<file path="src/rtl/draw_sequencer_pkg.sv">
// Shared types and constants for the frame draw sequencer: state encoding,
// object-id map and a width helper.
package draw_pkg;

    localparam logic [1:0] ST_IDLE = 2'd0;
    localparam logic [1:0] ST_LOAD = 2'd1;
    localparam logic [1:0] ST_DRAW = 2'd2;
    localparam logic [1:0] ST_ADV  = 2'd3;

    typedef enum logic [1:0] {
        S_IDLE = ST_IDLE,
        S_LOAD = ST_LOAD,
        S_DRAW = ST_DRAW,
        S_ADV  = ST_ADV
    } state_t;

    // Object ids as seen by the display handler; slot i maps to id i+1.
    localparam int DEFAULT_NUM_OBJ = 6;
    localparam int OBJ_NONE        = 0;
    localparam int OBJ_PLAYER      = 1;
    localparam int OBJ_ENEMY_BASE  = 2;
    localparam int OBJ_BULLET      = DEFAULT_NUM_OBJ;

    function automatic int clog2(input int value);
        int result;
        result = 0;
        for (int i = 0; i < 31; i++) begin
            if ((1 << i) < value) begin
                result = i + 1;
            end
        end
        return result;
    endfunction

endpackage

</file>
<file path="src/rtl/draw_sequencer_next_set_bit.sv">
// Combinational find-first-set: lowest set bit of mask at or above start.
module next_set_bit #(
    parameter int N  = 6,
    parameter int IW = 4
) (
    input  logic [N-1:0]  mask,
    input  logic [IW-1:0] start,
    output logic          found,
    output logic [IW-1:0] index
);

    // Scanning downward lets the lowest qualifying bit win.
    always_comb begin
        found = 1'b0;
        index = '0;
        for (int i = N - 1; i >= 0; i--) begin
            if (mask[i] && (IW'(i) >= start)) begin
                found = 1'b1;
                index = IW'(i);
            end
        end
    end

endmodule

</file>
<file path="src/rtl/draw_sequencer.sv">
// Frame-level draw sequencer: optional erase pass over last frame's objects,
// then a draw pass over the active ones, with load/draw handshakes per object.
module draw_sequencer
    import draw_pkg::*;
#(
    parameter int NUM_OBJ   = 6,
    parameter int ID_W      = 4,
    parameter int LOAD_WAIT = 3,
    parameter int ERASE_EN  = 1
) (
    input  logic               clk,
    input  logic               resetn,
    input  logic               frame_start,
    input  logic [NUM_OBJ-1:0] obj_active,
    input  logic               done,
    output logic [ID_W-1:0]    obj_sel,
    output logic               enable_load,
    output logic               enable_draw,
    output logic               erase,
    output logic               frame_busy,
    output logic               frame_done,
    output state_t             stateDbg
);

    localparam int WCW = (LOAD_WAIT > 1) ? clog2(LOAD_WAIT) : 1;
    localparam logic [WCW-1:0] LAST_WAIT = WCW'(LOAD_WAIT - 1);

    // Handshake: frame_start is a one-cycle request accepted only in IDLE;
    // done is the handler's completion strobe, observed only in DRAW. Either
    // input arriving in any other state is dropped, never queued.

    state_t             state, nextState;
    logic [ID_W-1:0]    idx, nIdx;
    logic [WCW-1:0]     waitCnt, nWait;
    logic [NUM_OBJ-1:0] drawMask, nDrawMask;
    logic [NUM_OBJ-1:0] prevMask, nPrevMask;
    logic               erasePass, nErasePass;
    logic               emptyDone, nEmptyDone;
    logic               endFrame;

    logic               useErase;
    logic [NUM_OBJ-1:0] lowMask;
    logic [NUM_OBJ-1:0] passMask;
    logic [ID_W-1:0]    nextStart;
    logic               lowFound, nextFound;
    logic [ID_W-1:0]    lowIdx, nextIdx;

    assign useErase  = (ERASE_EN != 0) && (prevMask != '0);
    // The lowest-bit search serves both frame entry and the erase-to-draw switch.
    assign lowMask   = (state == S_IDLE) ? (useErase ? prevMask : obj_active) : drawMask;
    assign passMask  = erasePass ? prevMask : drawMask;
    assign nextStart = idx + ID_W'(1);

    next_set_bit #(.N(NUM_OBJ), .IW(ID_W)) u_lowSearch (
        .mask  (lowMask),
        .start ('0),
        .found (lowFound),
        .index (lowIdx)
    );

    next_set_bit #(.N(NUM_OBJ), .IW(ID_W)) u_nextSearch (
        .mask  (passMask),
        .start (nextStart),
        .found (nextFound),
        .index (nextIdx)
    );

    always_ff @(posedge clk) begin
        if (!resetn) begin
            state     <= S_IDLE;
            idx       <= '0;
            waitCnt   <= '0;
            drawMask  <= '0;
            prevMask  <= '0;
            erasePass <= 1'b0;
            emptyDone <= 1'b0;
        end else begin
            state     <= nextState;
            idx       <= nIdx;
            waitCnt   <= nWait;
            drawMask  <= nDrawMask;
            prevMask  <= nPrevMask;
            erasePass <= nErasePass;
            emptyDone <= nEmptyDone;
        end
    end

    always_comb begin
        nextState  = state;
        nIdx       = idx;
        nWait      = waitCnt;
        nDrawMask  = drawMask;
        nPrevMask  = prevMask;
        nErasePass = erasePass;
        nEmptyDone = 1'b0;
        endFrame   = 1'b0;
        case (state)
            S_IDLE: begin
                if (frame_start) begin
                    nDrawMask = obj_active;
                    if (lowFound) begin
                        nErasePass = useErase;
                        nIdx       = lowIdx;
                        nWait      = '0;
                        nextState  = S_LOAD;
                    end else begin
                        // Nothing to erase or draw: report the frame done next cycle.
                        nEmptyDone = 1'b1;
                        nPrevMask  = obj_active;
                    end
                end
            end
            S_LOAD: begin
                if (waitCnt == LAST_WAIT) begin
                    nWait     = '0;
                    nextState = S_DRAW;
                end else begin
                    nWait = waitCnt + WCW'(1);
                end
            end
            S_DRAW: begin
                if (done) begin
                    nextState = S_ADV;
                end
            end
            S_ADV: begin
                if (nextFound) begin
                    nIdx      = nextIdx;
                    nextState = S_LOAD;
                end else if (erasePass && lowFound) begin
                    nErasePass = 1'b0;
                    nIdx       = lowIdx;
                    nextState  = S_LOAD;
                end else begin
                    endFrame   = 1'b1;
                    nPrevMask  = drawMask;
                    nErasePass = 1'b0;
                    nextState  = S_IDLE;
                end
            end
            default: nextState = S_IDLE;
        endcase
    end

    assign obj_sel     = (state == S_IDLE) ? ID_W'(OBJ_NONE) : idx + ID_W'(OBJ_PLAYER);
    assign enable_load = (state == S_LOAD);
    assign enable_draw = (state == S_DRAW);
    assign erase       = erasePass;
    assign frame_busy  = (state != S_IDLE);
    assign frame_done  = emptyDone | endFrame;
    assign stateDbg    = state;

endmodule

</file>
<file path="config.mk">
export PLATFORM = asap7
export DESIGN_NAME = draw_sequencer
export DESIGN_NICKNAME = d
export VERILOG_FILES = /design/src/rtl/draw_sequencer_pkg.sv /design/src/rtl/draw_sequencer_next_set_bit.sv /design/src/rtl/draw_sequencer.sv
export SDC_FILE = /design/constraint.sdc
export NUM_CORES = 1
export LEC_CHECK = 0
export ABC_CLOCK_PERIOD_IN_PS = 380
export BUFFER_PORTS_ARGS = -buffer_cell BUFx4_ASAP7_75t_R
export CAP_MARGIN = 20
export CORE_ASPECT_RATIO = 1.4
export CORE_UTILIZATION = 54
export CORNER = TC
export DETAILED_ROUTE_END_ITERATION = 16
export PLACE_DENSITY = 0.79
export SLEW_MARGIN = 20
export SYNTH_ARGS = -nofsm -noshare
export SYNTH_HDL_FRONTEND = slang
export SYNTH_HIERARCHICAL = 1
export SYNTH_MINIMUM_KEEP_SIZE = 0
export SYNTH_SLANG_ARGS = --single-unit
</file>
<file path="constraint.sdc">
# times in ps, capacitances in fF
create_clock -name clk -period 380 [get_ports clk]
set_input_delay 38 -clock clk [delete_from_list [all_inputs] [get_ports clk]]
set_output_delay 38 -clock clk [all_outputs]
set_load 5 [all_outputs]
</file>
# Word level (Yosys, flattened, before mapping)
# Cells that the tools add are included.
[word_totals]
ff_bits = 22
elab_cells = 104
[op_classes]
eq_ne = 12
reduce_logical = 19
bitwise = 1
n_mux = 57
order_cmp = 6
addsub = 2
[ops]
columns = ["cell", "n"]
rows = [
  ["2-to-1 mux 6 bit", 7],
  ["2-to-1 mux 3 bit", 12],
  ["2-to-1 mux 1 bit", 21],
  ["2-to-1 mux 4 bit", 5],
  ["2-to-1 mux 2 bit", 7],
  ["!= test 2 bit (second input constant)", 6],
  ["case mux 6 bit (2 select lines)", 1],
  ["AND reduction 4 bit", 3],
  [">= comparator 1 x 4 -> 1 bit (first input constant)", 2],
  [">= comparator 2 x 4 -> 1 bit (first input constant)", 2],
  [">= comparator 3 x 4 -> 1 bit (first input constant)", 2],
  ["case mux 2 bit (4 select lines)", 1],
  ["case mux 4 bit (2 select lines)", 1],
  ["logical AND 1 bit", 7],
  ["equality test 2 bit (second input constant)", 3],
  ["AND reduction 3 bit", 2],
  ["nonzero test 2 bit", 3],
  ["nonzero test 6 bit", 1],
  ["AND reduction 5 bit", 1],
  ["adder 4 x 1 -> 4 bit (second input constant)", 1],
  ["case mux 2 bit (2 select lines)", 1],
  ["!= test 3 bit (second input constant)", 1],
  ["adder 2 x 1 -> 2 bit (second input constant)", 1],
  ["equality test 2 x 1 -> 1 bit (second input constant)", 1],
  ["other kinds (5)", 5],
]

# Longest topological paths before layout
# Gate-level depths: netlist of run 1.
[depth]
depth_word = 14
depth_mapped = 12
mapped_depth_nobuf = 12

# By module
# The synthesis of run 1 kept the hierarchy.
[by_module_without_submodules]
columns = ["module", "seq_area_each_um2", "cells_each", "area_each_um2", "instances"]
rows = [
  ["draw_sequencer", 6.415, 180, 21.199, 1],
  ["next_set_bit", 0.000, 26, 2.639, 2],
]

# Least setup slack after synthesis of run 1
# Ideal clock, no wire load.
[synth_timing]
kind = "register -> register"
from = "register state[0], in the netlist stateDbg[0]"
to = "register idx[0]"
setup_time_ps = 20.1
period_less_slack_ps = 389.4
path_slack_ps = -9.4
t_required_ps = 359.9
n_path_buf = 2
arrival_time_ps = 369.3
path_stages_with_launch = 12
path_cell_list = "DFFHQNx1 -> BUFx6f -> NAND2x1 -> BUFx3 -> OA21x2 -> INVx1 -> AO221x1 -> NAND2x1 -> AND4x2 -> OR2x2 -> AO21x1 -> OA211x2"
[synth_via]
elab_chain_cells = 11
[synth_lines]
columns = ["element", "line_no", "rtl"]
rows = [
  ["from (decl)", "draw_sequencer.sv:32", "state_t state, nextState;"],
  ["from (signal assigned)", "draw_sequencer.sv:78", "state <= nextState;"],
  ["logical NOT 2 bit (*)", "draw_sequencer.sv:50", "assign lowMask = (state == S_IDLE) ? (useErase ? prevMask : obj_active) : drawMask;"],
  ["2-to-1 mux 6 bit (*)", "draw_sequencer.sv:50", ""],
  ["net lowMask[5]", "draw_sequencer.sv:42", "logic [NUM_OBJ-1:0] lowMask;"],
  ["2-to-1 mux 1 bit (*) (6 in series)", "draw_sequencer_next_set_bit.sv:17", "if (mask[i] && (IW'(i) >= start)) begin"],
  ["net lowFound", "draw_sequencer.sv:45", "logic lowFound, nextFound;"],
  ["logical AND 1 bit", "draw_sequencer.sv:130", "end else if (erasePass && lowFound) begin"],
  ["!= test 3 bit (no line)", "n/a", ""],
  ["AND reduction 4 bit (no line) (*)", "n/a", ""],
  ["to (signal assigned)", "draw_sequencer.sv:79", "idx <= nIdx;"],
  ["to (decl)", "draw_sequencer.sv:33", "logic [ID_W-1:0] idx, nIdx;"],
]
# Mark *: on every way through the listed nets, which the timed path passes. The rest lies on a longest branch. The select of a mux whose other input is x is not followed.
# A chain may end at the register's enable or synchronous reset.

# Worst setup path after layout of run 1
[layout_timing]
from = "register prevMask[2]"
to = "output port frame_done"
[layout_rtl]
columns = ["element", "line_no", "rtl"]
rows = [
  ["from (decl)", "draw_sequencer.sv:36", "logic [NUM_OBJ-1:0] prevMask, nPrevMask;"],
  ["from (signal assigned)", "draw_sequencer.sv:82", "prevMask <= nPrevMask;"],
  ["nonzero test 6 bit", "draw_sequencer.sv:48", "assign useErase = (ERASE_EN != 0) && (prevMask != '0);"],
  ["2-to-1 mux 6 bit (2 in series)", "draw_sequencer.sv:50", ""],
  ["net lowMask[4]", "draw_sequencer.sv:42", ""],
  ["2-to-1 mux 1 bit (5 in series)", "draw_sequencer_next_set_bit.sv:17", ""],
  ["net lowFound", "draw_sequencer.sv:45", ""],
  ["logical AND 1 bit", "draw_sequencer.sv:130", ""],
  ["2-to-1 mux 1 bit", "draw_sequencer.sv:130", ""],
  ["2-to-1 mux 1 bit", "draw_sequencer.sv:127", "if (nextFound) begin"],
  ["2-to-1 mux 1 bit", "draw_sequencer.sv:97", "case (state)"],
  ["bitwise OR 1 bit", "draw_sequencer.sv:150", "assign frame_done = emptyDone | endFrame;"],
  ["to (decl)", "draw_sequencer.sv:21", "output logic frame_done,"],
]
# The timed path passes the listed nets, and every way through them passes these cells.

==> impl_summary.md, run 1 <==
Status
The run finished, with violations left. The checks that failed: negative setup slack.

Route
The first detailed-routing pass took 4 iterations. The number of nets with antenna violations after detailed routing is 0. After detailed routing, the average wire length per cell comes to 1.48 µm.

The number of vias per cell after detailed routing is 6.13. The remaining routing DRC violations is 0. The routed layout has 2078 vias.

For this block, the initial DRC count from the detailed router was 51. The final wirelength is 501 µm.

Yosys
The synthesized design spends more area on one cell type than any other, namely DFFHQNx1. The post-synthesis instance total is 232. By area the synthesized netlist is led by DFFHQNx1, NAND2x1, AO21x1. The fraction of the yosys area taken by sequential cells is 24.2%.

The synthesized design contains 22 register bits. The library cell with the highest instance count after synthesis is NAND2x1. In this run the biggest area consumer among cell types represents 24.2% of the synthesized area. For this run, the number of Yosys warnings is 34.

The synthesized netlist contains 35 unique library cells. Counting flops with an async set or reset pin after synthesis yields a share of 0%. The most used flip-flop cell after synthesis is DFFHQNx1. The mapped netlist covers 26.5 µm². The post-synthesis area per instance is 0.114 µm². After synthesis, the most frequently instantiated cells are NAND2x1, AO21x1, DFFHQNx1, INVx1.

Die
The floorplan die width is 7.92 µm. The area of the die is 81.4 µm². The number of cell rows is 30. The number of I/O pins is 21.

For this configuration, the core starts out at a cell density of 55.5%. The placeable core region is 47.7 µm². The y dimension of the die is 10.3 µm.

Worst setup path
STA classifies the critical path startpoint as a flop. The number of buffers and inverters on the critical path is 2. STA puts the critical path data arrival time at 354 ps. At the worst endpoint, the required time is 342 ps. The stage delay of the slowest cell on the critical path is 63 ps. The slowest stage of the critical path belongs to the cell DFFHQNx1. The signal on the critical path passes through AND4x1 > AND3x4 > AO21x1 > OA21x2 > INVx2 > AO221x1 > NAND2x1 > AO211x2 > NAND2x1 > BUFx6f. Along the worst path, the maximum fanout reaches 7. The element type at the critical path end is an output port.

By instance count, the cell type seen most on the critical path is NAND2x1. The classification of the worst setup path is flop to output port. Broken down by cell family, the worst path's largest delay share belongs to compound AO/OA/AOI/OAI gates.

The number of stages on the worst setup path is 10. The depth of the worst register-to-register path is 12.

Power
The peak ir drop on the vdd network is 0.00449 V. The reported leakage power is 29.0 nW. The areal power density over the cells is 9900 nW/µm². The design draws 0.317 mW.

Placement
Prior to clock tree synthesis, the placed netlist has a worst setup slack of -4.66 ps. The placer congestion estimate is 0.527. The quantity of I/O buffers inserted on ports is 20. The half-perimeter wire length after detailed placement is 382 µm.

Finish
The number of nets at the end of the flow is 291. Relative to the synthesized area, the layout overhead comes to 21.0%. The number of antenna diodes in the final layout is 0. Of the cells placed in the final design, the portion with a size suffix greater than 1 is 43.0%. Once layout is complete, the utilization of the core stands at 67.2%.

GRT
The first global-routing pass estimated 842 µm of wire. The via count of the first global-routing pass is 2009. For this run the aggregate overflow at the end of global routing stands at 0.

The largest net degree at the start of global routing is 29. Global routing consumed, over all layers together, 7.84% of the routing resources.

STA
Based on the critical path, the design can be clocked at up to 2550 MHz. For the final database, setup skew stands at 3.91 ps. The least setup slack across all paths after layout is -11.9 ps. Setup repair after global routing could not meet its margin everywhere. For the final routed database, the setup TNS stands at -24.2 ps.

The number of failing hold endpoints at the final stage is 0. The actual transition at the worst max-transition pin is 91.8 ps. Setup violations remaining at the end of the flow were counted as 5.

The max-slew violation total from the final report was 0. Subtracting the final worst setup slack from the clock period gives 392 ps. The max-slew headroom at the worst pin is 71.3%. After layout, the worst path uses 103% of the clock period.

CTS
The longest clock path from root to sink contains 2 buffers. The clock tree from TritonCTS is done. The tree is rooted in a BUFx2. The number of hold buffers added after CTS was 0. The clock slew at the register clock pins of the worst setup and hold paths is 36 ps. The number of clock sinks seen by CTS is 22.

At the later pin of the worst-skew pair, clock insertion delay measures 48 ps. The number of CTS-inserted buffers is 3. The number of levels in the clock H-tree is 1.

Worst hold path
The count of cells along the worst hold path is 2. The tightest min-delay check is of the primary input to flop type.

Run
Max-cap violations in this run came to 0.
flip-flops by register name, summed over array words and instances (netlist names):
| signal | flops |
|---|---|
| prevMask | 6 |
| stateDbg | 2 |
| waitCnt | 2 |
| emptyDone | 1 |
| drawMask | 6 |
| erase | 1 |
| idx | 4 |
final timing paths:
path         slack [ps]                        to                      from
max                 -12                frame_done  prevMask[2]$_SDFFE_PN0P_
min                  26  drawMask[0]$_SDFFE_PN0P_             obj_active[0]
max reg2reg          -4       idx[0]$_SDFFE_PN0P_  prevMask[2]$_SDFFE_PN0P_
min reg2reg          78   waitCnt[0]$_SDFFE_PN0P_   waitCnt[0]$_SDFFE_PN0P_
stage by stage:
| step | instance area (µm²) | cells | hold WS, ps |
|---|---|---|---|
| after floorplan | 27.3 | 250 | 57.4 |
| after global placement | 30.8 | 327 | 78.3 |
| after detailed placement | 30.8 | 327 | 79.0 |
| after CTS | 31.8 | 336 | 24.7 |
| after global routing | 32.0 | 339 | 22.9 |
| final | 32.0 | 339 | 25.5 |
timing repair:
action / 4_1_cts / 5_1_grt
setup buffers: 6 / 3
resized for setup: 6 / 1
pin swaps: 11 / 9
endpoints found under the setup margin: 6 / 6
cell families (layout without fill, tap and decap cells):
kind of cell              after synthesis  after routing  synth area share [%]
AOI/OAI and AO/OA                      82             82                  34.1
and+or+nand+nor                        84             84                  31.0
DFF                                    22             22                  24.2
xor gates and xnor gates                2              2                  1.21
buffers and inverters                  39             68                  8.92
other                                   3             21                 0.496
cell usage in the layout (no fill, tap or decap), drive strengths merged:
cell type | netlist | routed
AND4 | 8 | 8
OA211 | 18 | 18
AOI21 | 1 | 1
AO21 | 34 | 34
XNOR2 | 1 | 1
AND2 | 9 | 9
TIELO | 3 | 21
NAND3 | 3 | 3
AOI221 | 2 | 2
AO211 | 1 | 1
BUF | 13 | 42
AO222 | 2 | 2
OR5 | 2 | 2
OA21 | 18 | 18
NAND2 | 34 | 34
OR3 | 2 | 2
AOI211 | 2 | 2
AOI22 | 2 | 2
OR2 | 6 | 6
INV | 26 | 26
XOR2 | 1 | 1
DFFHQN | 22 | 22
AND3 | 12 | 12
NOR2 | 8 | 8
AO221 | 2 | 2
per-layer routing:
layer | part of all wire, % | track usage, % | wire length, µm
M2 | 38 | 16.4 | 191
M3 | 53 | 17.3 | 268
M4 | 6.4 | 2.17 | 32
M5 | 1.6 | 1.72 | 8
M6 | 0 | 0 | 0
M7 | 0 | 0 | 0
worst reg2reg max path, stage delays in order, from the launching register on:
cell and delay [ps]:
DFFHQNx1 63, AND4x1 36, AND3x4 35, AO21x1 20, OA21x2 22, INVx2 8
AO221x1 35, NAND2x1 20, BUFx3 22, AND4x2 47, OR2x2 27, AO21x1 14
OA211x2 26
power breakdown:
group	internal (mW)	switching, mW	total [mW]
combinational	0.102	0.0965	0.198
clock	0.00829	0.0203	0.0286
sequential	0.0820	0.00845	0.0904
total	0.192	0.125	0.317
layout make-up:
type | instances | area (µm²)
multi-input cells | 168 | 17.8
fillers | 284 | 15.6
flip-flops and latches | 22 | 6.42
repair buffers | 39 | 3.75
well taps | 60 | 1.75
inverters | 26 | 1.22
tie cells | 21 | 0.919
clock buffers | 3 | 0.219
(Power assumes the default switching activity.)
==> run 2: changes to the inputs <==
==> constraint.sdc (replaced) <==
# times in ps, capacitances in fF
create_clock -name clk -period 380 [get_ports clk]
set_input_delay 38 -clock clk [delete_from_list [all_inputs] [get_ports clk]]
set_output_delay 38 -clock clk [all_outputs]
set_load 0.5 [all_outputs]
==> run 2 against run 1 <==
- the run still ends with negative setup slack unresolved
- maximum frequency up 0.14%
- sequential share of layout area decreased by 0.16 points
- die area is the same
- worst hold slack worse by 4.2 ps
- final area is 0.82% higher
- critical path type unchanged
==> impl_summary.md, run 2 (synthesized netlist as in run 1, its figures left out) <==
Status
The flow ran to the end, but the final reports show violations. The checks that failed: negative setup slack.

Worst setup path
The most used cell along the critical path is NAND2x1. The peak fanout along the critical path was 7 (unchanged). The classification of the worst setup path is flop to output port. The data arrival time of the critical path is 353 ps (about the same). The endpoint identified for the worst register-to-register timing path is idx[2]$_SDFFE_PN0P_. The worst setup path is launched from a flop. The slowest stage of the critical path belongs to the cell DFFHQNx1. The count of buffer and inverter cells on the critical path is 2 (unchanged). The stage delay of the slowest cell on the critical path is 65 ps (+2 ps). The critical path goes through AND4x1 > AND3x4 > AO21x1 > OA21x2 > INVx2 > AO221x1 > NAND2x1 > AO211x2 > NAND2x1 > BUFx4f. In this design, the largest share of critical-path delay is due to compound AO/OA/AOI/OAI gates.

The depth of the worst register-to-register path is 12 (unchanged). The register-to-register setup slack is -3 ps (+2 ps). The data required time of the worst path came to 342 ps (about the same). In this run the critical register-to-register path is launched from prevMask[2]$_SDFFE_PN0P_. STA classifies the critical path endpoint as an output port.

STA
The least setup slack across all paths after layout was -11.3 ps (+0.555 ps). The max-slew violation total from the final report is 0 (unchanged). Setup repair after global routing could not meet its margin everywhere. The max-slew headroom at the worst pin is 72.0% (+0.72 points). The count of endpoints failing setup in the final report is 5 (unchanged). The actual transition at the worst max-transition pin is 89.5 ps (-2.31 ps).

The post-route minimum period was 391 ps (-0.555 ps). The total negative setup slack is -19.2 ps (+5.07 ps). The share of the cycle needed by the critical path after routing is 103% (-0.15 points). The number of failing hold endpoints at the final stage is 0 (unchanged). The clock skew is 4.65 ps (+0.738 ps).

The achievable clock frequency came to 2560 MHz (+0.14%).

CTS
The root buffer cell chosen for the clock tree is BUFx2. TritonCTS built the clock tree. The number of buffers between clock root and the deepest sink is 2 (unchanged). The clock slew at the register clock pins of the worst setup and hold paths was 43 ps (+7 ps). The number of CTS-inserted buffers was 3 (unchanged). The number of levels in the clock H-tree came to 1 (unchanged).

The later-pin clock latency in the skew report was 51 ps (+3 ps). The number of clock sinks seen by CTS was 22 (unchanged). The hold buffer count at cts is 0 (unchanged).

Finish
The share of layout cells above drive strength 1 is 43.4% (+0.41 points). The area growth from synthesis to layout is 22.0%. In the layout the commonest cells are NAND2x1, AO21x1, DFFHQNx1. The final cell count without fillers was 341 (+0.59%). The number of nets at the end of the flow was 292 (+0.34%). The most common cell after layout, fill and taps aside is NAND2x1.

The count of filler cells inserted in the layout came to 275 (-3.2%). The total inserted antenna cells was 0 (unchanged). In the final layout, the registers with the most flip-flops are drawMask (6), prevMask (6), idx (4).

GRT
The via count of the first global-routing pass is 2021 (+0.60%). The total overflow reported by the global router was 0 (unchanged). The global-route wire length before repair is 861 µm (+2.3%). The overall global routing resource usage is 8.14% (+0.30 points). The largest net degree at the start of global routing was 29 (unchanged).

Route
The number of design-rule violations left by the first detailed-router iteration was 23 (-55%). The via count of the routed design came to 2086 (+0.38%). The detail-routed net length per standard cell is 1.51 µm (+2.4%).

The final wirelength is 516 µm (+3.0%). The number of vias per cell after detailed routing is 6.12 (-0.20%). The iteration count of the initial detailed-routing pass came to 2 (-2). The number of nets with antenna violations after detailed routing was 0 (unchanged). The remaining routing DRC violations came to 0 (unchanged).

Die
The number of cell rows is 30 (unchanged). The number of I/O pins is 21 (unchanged). The area of the die is 81.4 µm² (unchanged). The initial standard-cell utilization of the core is 55.5% (unchanged).

The placeable core region was 47.7 µm² (unchanged). The floorplan die width is 7.92 µm (unchanged). The y dimension of the die came to 10.3 µm (unchanged).

Power
The areal power density over the cells is 9820 nW/µm² (-0.76%). The reported leakage power is 29.3 nW (+1.3%). The peak ir drop on the vdd network is 0.00537 V (+20%).

Placement
The half-perimeter wire length after detailed placement was 397 µm (+3.9%). The placer congestion estimate is 0.531 (+0.85%). The placed instance count is 328 (+0.31%). The quantity of I/O buffers inserted on ports is 20 (unchanged).

Worst hold path
In this run the worst hold path is classified as primary input to flop. In this run the most critical hold path is launched from obj_active[1]. The endpoint of the worst hold path is drawMask[1]$_SDFFE_PN0P_. The count of cells along the worst hold path is 2 (unchanged).

Run
The max-cap violation count came to 0 (unchanged).
==> run 2: cell types whose count changed in the layout (fill, tap and decap cells not counted), sizes merged <==
cell,before,now
BUF,42,43
INV,26,27
==> run 2: per-layer routing <==
layer / share of wire (%) / vias up / wire [µm] / global-route usage [%]
M7: 0 / - / 0 / 0
M6: 0 / 0 / 0 / 0
M5: 2.1 / 0 / 11 / 2.12
M4: 5.4 / 11 / 28 / 2.07
M3: 56 / 79 / 288 / 18.6
M2: 36 / 1109 / 187 / 16.0
M1: - / 887 / - / -
==> run 2: area by class of cell <==
type	instances	area, µm²	area share (%)
clock buffers	3	0.219	0.677
clock inverters	1	0.0729	0.226
inverters	26	1.22	3.79
multi-input cells	168	17.9	55.4
flip-flops and latches	22	6.42	19.9
well taps	60	1.75	5.42
tie cells	21	0.919	2.84
repair buffers	40	3.81	11.8
==> run 2: worst max path at each step <==
stage                                        start                  end  slack (ps)  cells after the start
after floorplan           stateDbg[0]$_SDFFE_PN0P_  idx[0]$_SDFFE_PN0P_         0.4                     11
after global placement    prevMask[2]$_SDFFE_PN0P_  idx[2]$_SDFFE_PN0P_           4                     11
after detailed placement  prevMask[2]$_SDFFE_PN0P_  idx[1]$_SDFFE_PN0P_          -3                     11
after CTS                 prevMask[2]$_SDFFE_PN0P_           frame_done          -7                     10
after global routing      prevMask[2]$_SDFFE_PN0P_           frame_done         -23                     10
final                     prevMask[2]$_SDFFE_PN0P_           frame_done         -11                     10
==> run 2: repair_timing <==
item / 4_1_cts / 5_1_grt
resized for setup: 6 / 2
endpoints found under the setup margin: 6 / 12
pin swaps: 12 / 3
setup buffers: 8 / 1
==> run 2: stage by stage <==
stage / utilization (%) / total power, mW / hold slack (ps) / cell area, µm² / worst slack [ps]
after floorplan: - / 0.238 / 57.4 / 27.3 / 0.424
after global placement: 64.7 / 0.268 / 78.3 / 30.9 / 4.48
after detailed placement: 64.7 / 0.269 / 78.6 / 30.9 / -3.48
after CTS: 67.2 / 0.314 / 20.9 / 32.1 / -7.31
after global routing: 67.7 / 0.328 / 19.1 / 32.3 / -23.0
final: 67.7 / 0.317 / 21.3 / 32.3 / -11.3
==> run 2: power breakdown <==
group / switching (mW) / leakage [nW] / internal, mW
clock network: 0.0234 / 0.281 / 0.00935
registers: 0.00860 / 4.93 / 0.0819
logic: 0.0922 / 24.1 / 0.102
==> run 3: changes to the inputs <==
--- a/config.mk
+++ b/config.mk
@@ -6,13 +6,13 @@
 export NUM_CORES = 1
 export LEC_CHECK = 0
 export ABC_CLOCK_PERIOD_IN_PS = 380
-export BUFFER_PORTS_ARGS = -buffer_cell BUFx4_ASAP7_75t_R
 export CAP_MARGIN = 20
 export CORE_ASPECT_RATIO = 1.4
-export CORE_UTILIZATION = 54
+export CORE_UTILIZATION = 57
 export CORNER = TC
 export DETAILED_ROUTE_END_ITERATION = 16
-export PLACE_DENSITY = 0.79
+export DONT_BUFFER_PORTS = 1
+export PLACE_DENSITY = 0.78
 export SLEW_MARGIN = 20
 export SYNTH_ARGS = -nofsm -noshare
 export SYNTH_HDL_FRONTEND = slang
==> run 3 against run 2 <==
- the flow now finishes without violations
- sequential cell count did not move
- largest power group unchanged
- highest routed layer unchanged
- critical endpoint unchanged
- utilization fell by 0.53 points
- worst setup slack improved by 15 ps
- first-iteration DRC count rose by 35%
==> impl_summary.md, run 3 (synthesized netlist as in run 1, its figures left out) <==
STA
The number of failing hold endpoints at the final stage is 0 (unchanged). The count of endpoints failing setup in the final report is 0 (-5). The post-route minimum period came to 377 ps (-14.5 ps). The total negative setup slack is 0 ps (+19.2 ps). The achievable clock frequency was 2650 MHz (+3.9%). The actual transition at the worst max-transition pin is 90.4 ps (+0.909 ps). The max-slew violation total from the final report is 0 (unchanged). The hold slack came to 1.09 ps (-20.2 ps).

The share of the cycle needed by the critical path after routing came to 99.2% (-3.8 points). The max-slew headroom at the worst pin is 71.8% (-0.28 points). The clock skew was 5.62 ps (+0.976 ps).

Setup repair after global routing could not meet its margin everywhere.

Route
The iteration count of the initial detailed-routing pass is 4 (+2). The number of nets with antenna violations after detailed routing is 0 (unchanged). The number of design-rule violations left by the first detailed-router iteration was 31 (+35%). The via count of the routed design was 2093 (+0.34%). The number of vias per cell after detailed routing is 6.52 (+6.6%).

The final wirelength is 513 µm (-0.58%). The remaining routing DRC violations came to 0 (unchanged). The detail-routed net length per standard cell is 1.60 µm (+5.6%).

Worst setup path
The endpoint identified for the worst register-to-register timing path is idx[0]$_SDFFE_PN0P_. The most used cell along the critical path is NAND2x1. The slowest cell on the critical path is DFFHQNx1. The data required time of the worst path was 342 ps (about the same). The worst register-to-register path begins at prevMask[2]$_SDFFE_PN0P_.

Walking the worst path, the cells encountered are AND4x1 > AND3x4 > AO21x1 > OA21x2 > INVx2 > AO221x1 > NAND2x1 > AO211x2 > NAND2x1. The data arrival time of the critical path is 339 ps (-15 ps). The element type at the critical path end is an output port.

The peak fanout along the critical path is 7 (unchanged). The register-to-register setup slack is 9 ps (+11 ps). The critical path in this run is classified as flop to output port.

The depth of the worst register-to-register path is 11 (-1). The stage delay of the slowest cell on the critical path was 63 ps (-2 ps). The kind of start point of the critical path is a flop.

Finish
Leaving out fill and tap cells, the most frequent cell in the layout is NAND2x1. Compared with the post-synthesis result, the final layout area differs by 13.8%. The final core utilization is 67.2% (-0.53 points). The library cells used most frequently in the layout, excluding fill and tap cells, are NAND2x1, AO21x1, DFFHQNx1.

The total inserted antenna cells is 0 (unchanged). The number of nets at the end of the flow is 274 (-6.2%). In the final layout, the registers with the most flip-flops are drawMask (6), prevMask (6), idx (4).

The share of layout cells above drive strength 1 is 39.2% (-4.3 points).

Placement
The half-perimeter wire length after detailed placement is 375 µm (-5.5%). The placer congestion estimate is 0.521 (-1.9%). The quantity of I/O buffers inserted on ports is 0 (-100%).

Die
The placeable core region was 44.8 µm² (-6.0%). The y dimension of the die was 10.1 µm (-2.1%). The area of the die is 78.1 µm² (-4.1%). The floorplan die width is 7.76 µm (-2.0%). The initial standard-cell utilization of the core is 59.1% (+3.5 points). The number of cell rows is 29 (-3.3%). The number of I/O pins is 21 (unchanged).

CTS
The number of CTS-inserted buffers was 3 (unchanged). The root buffer selected by CTS is BUFx2. The later-pin clock latency in the skew report is 51 ps (about the same). The number of levels in the clock H-tree is 1 (unchanged). The clock slew at the register clock pins of the worst setup and hold paths is 44 ps (+2 ps). The clock tree from TritonCTS is done.

The number of buffers between clock root and the deepest sink is 2 (unchanged). The number of clock sinks seen by CTS is 22 (unchanged).

Worst hold path
The count of cells along the worst hold path is 1 (-1). In this run the worst hold path is classified as primary input to flop. The worst hold path terminates at idx[0]$_SDFFE_PN0P_. The startpoint identified for the worst hold timing path is resetn.

Power
The total power is 0.295 mW (-6.9%). The peak ir drop on the vdd network was 0.00433 V (-19%). The areal power density over the cells was 9810 nW/µm² (-0.19%).

The reported leakage power is 25.7 nW (-12%).

Run
The max-cap violation count is 0 (unchanged).

Status
The run finished with clean final reports.

GRT
The largest net degree at the start of global routing is 23 (-21%). The global-route wire length before repair is 832 µm (-3.4%). The via count of the first global-routing pass was 1907 (-5.6%).

The total overflow reported by the global router came to 0 (unchanged). The overall global routing resource usage is 8.32% (+0.18 points).
run 3: area by class of cell:
cell class	instances	area, µm²
tap	58	1.69
multi-input combinational	168	17.8
timing repair buffer	22	1.84
fill	279	14.7
inverter	26	1.21
clock inverter	1	0.0729
tie	21	0.919
clock buffer	3	0.219
sequential	22	6.42
run 3: worst max path at each step:
| stage | from | to | slack, ps |
|---|---|---|---|
| global route | prevMask[2]$_SDFFE_PN0P_ | frame_done | -9 |
| detailed placement | prevMask[2]$_SDFFE_PN0P_ | prevMask[0]$_SDFFE_PN0P_ | 2 |
| CTS | prevMask[4]$_SDFFE_PN0P_ | frame_done | 3 |
| finish | prevMask[2]$_SDFFE_PN0P_ | frame_done | 3 |
| global placement | prevMask[4]$_SDFFE_PN0P_ | idx[0]$_SDFFE_PN0P_ | 3 |
| floorplan | stateDbg[0]$_SDFFE_PN0P_ | idx[0]$_SDFFE_PN0P_ | 0.4 |
run 3: critical path: cells and delay by family (launching register included):
family,cells,cell delay (ps)
AO/OA/AOI/OAI,4,116
AND/OR/NAND/NOR,4,99
flip-flops,1,63
buffers and inverters,1,8
run 3: what timing repair did:
item	in CTS	in global routing
gates cloned	0	0
endpoints found under the setup margin	5	5
hold endpoints to repair	13	6
hold buffers	9	1
pin swaps	3	5
setup buffers	4	1
gates resized for setup	4	1
run 3: routing by layer:
metal	vias up	GRT usage [%]	wire [µm]
M1	851	-	-
M2	1119	16.1	173
M3	106	19.0	275
M4	17	2.48	51
M5	0	2.29	12
M6	0	0	0
M7	-	0	0
run 3: through the flow:
step           instance area, µm²  setup slack, ps  std cells
2_1_floorplan                27.3            0.424        250
3_3_place_gp                 28.5             2.52        303
6_report                     30.1             3.22        321
3_5_place_dp                 28.5             1.51        303
5_1_grt                      30.1            -8.58        321
4_1_cts                      29.9             2.88        319
run 3: where the power goes:
group | internal (mW) | switching [mW] | leakage (nW)
Sequential | 0.0819 | 0.00877 | 4.93
Combinational | 0.0856 | 0.0862 | 20.5
Clock | 0.00935 | 0.0235 | 0.281
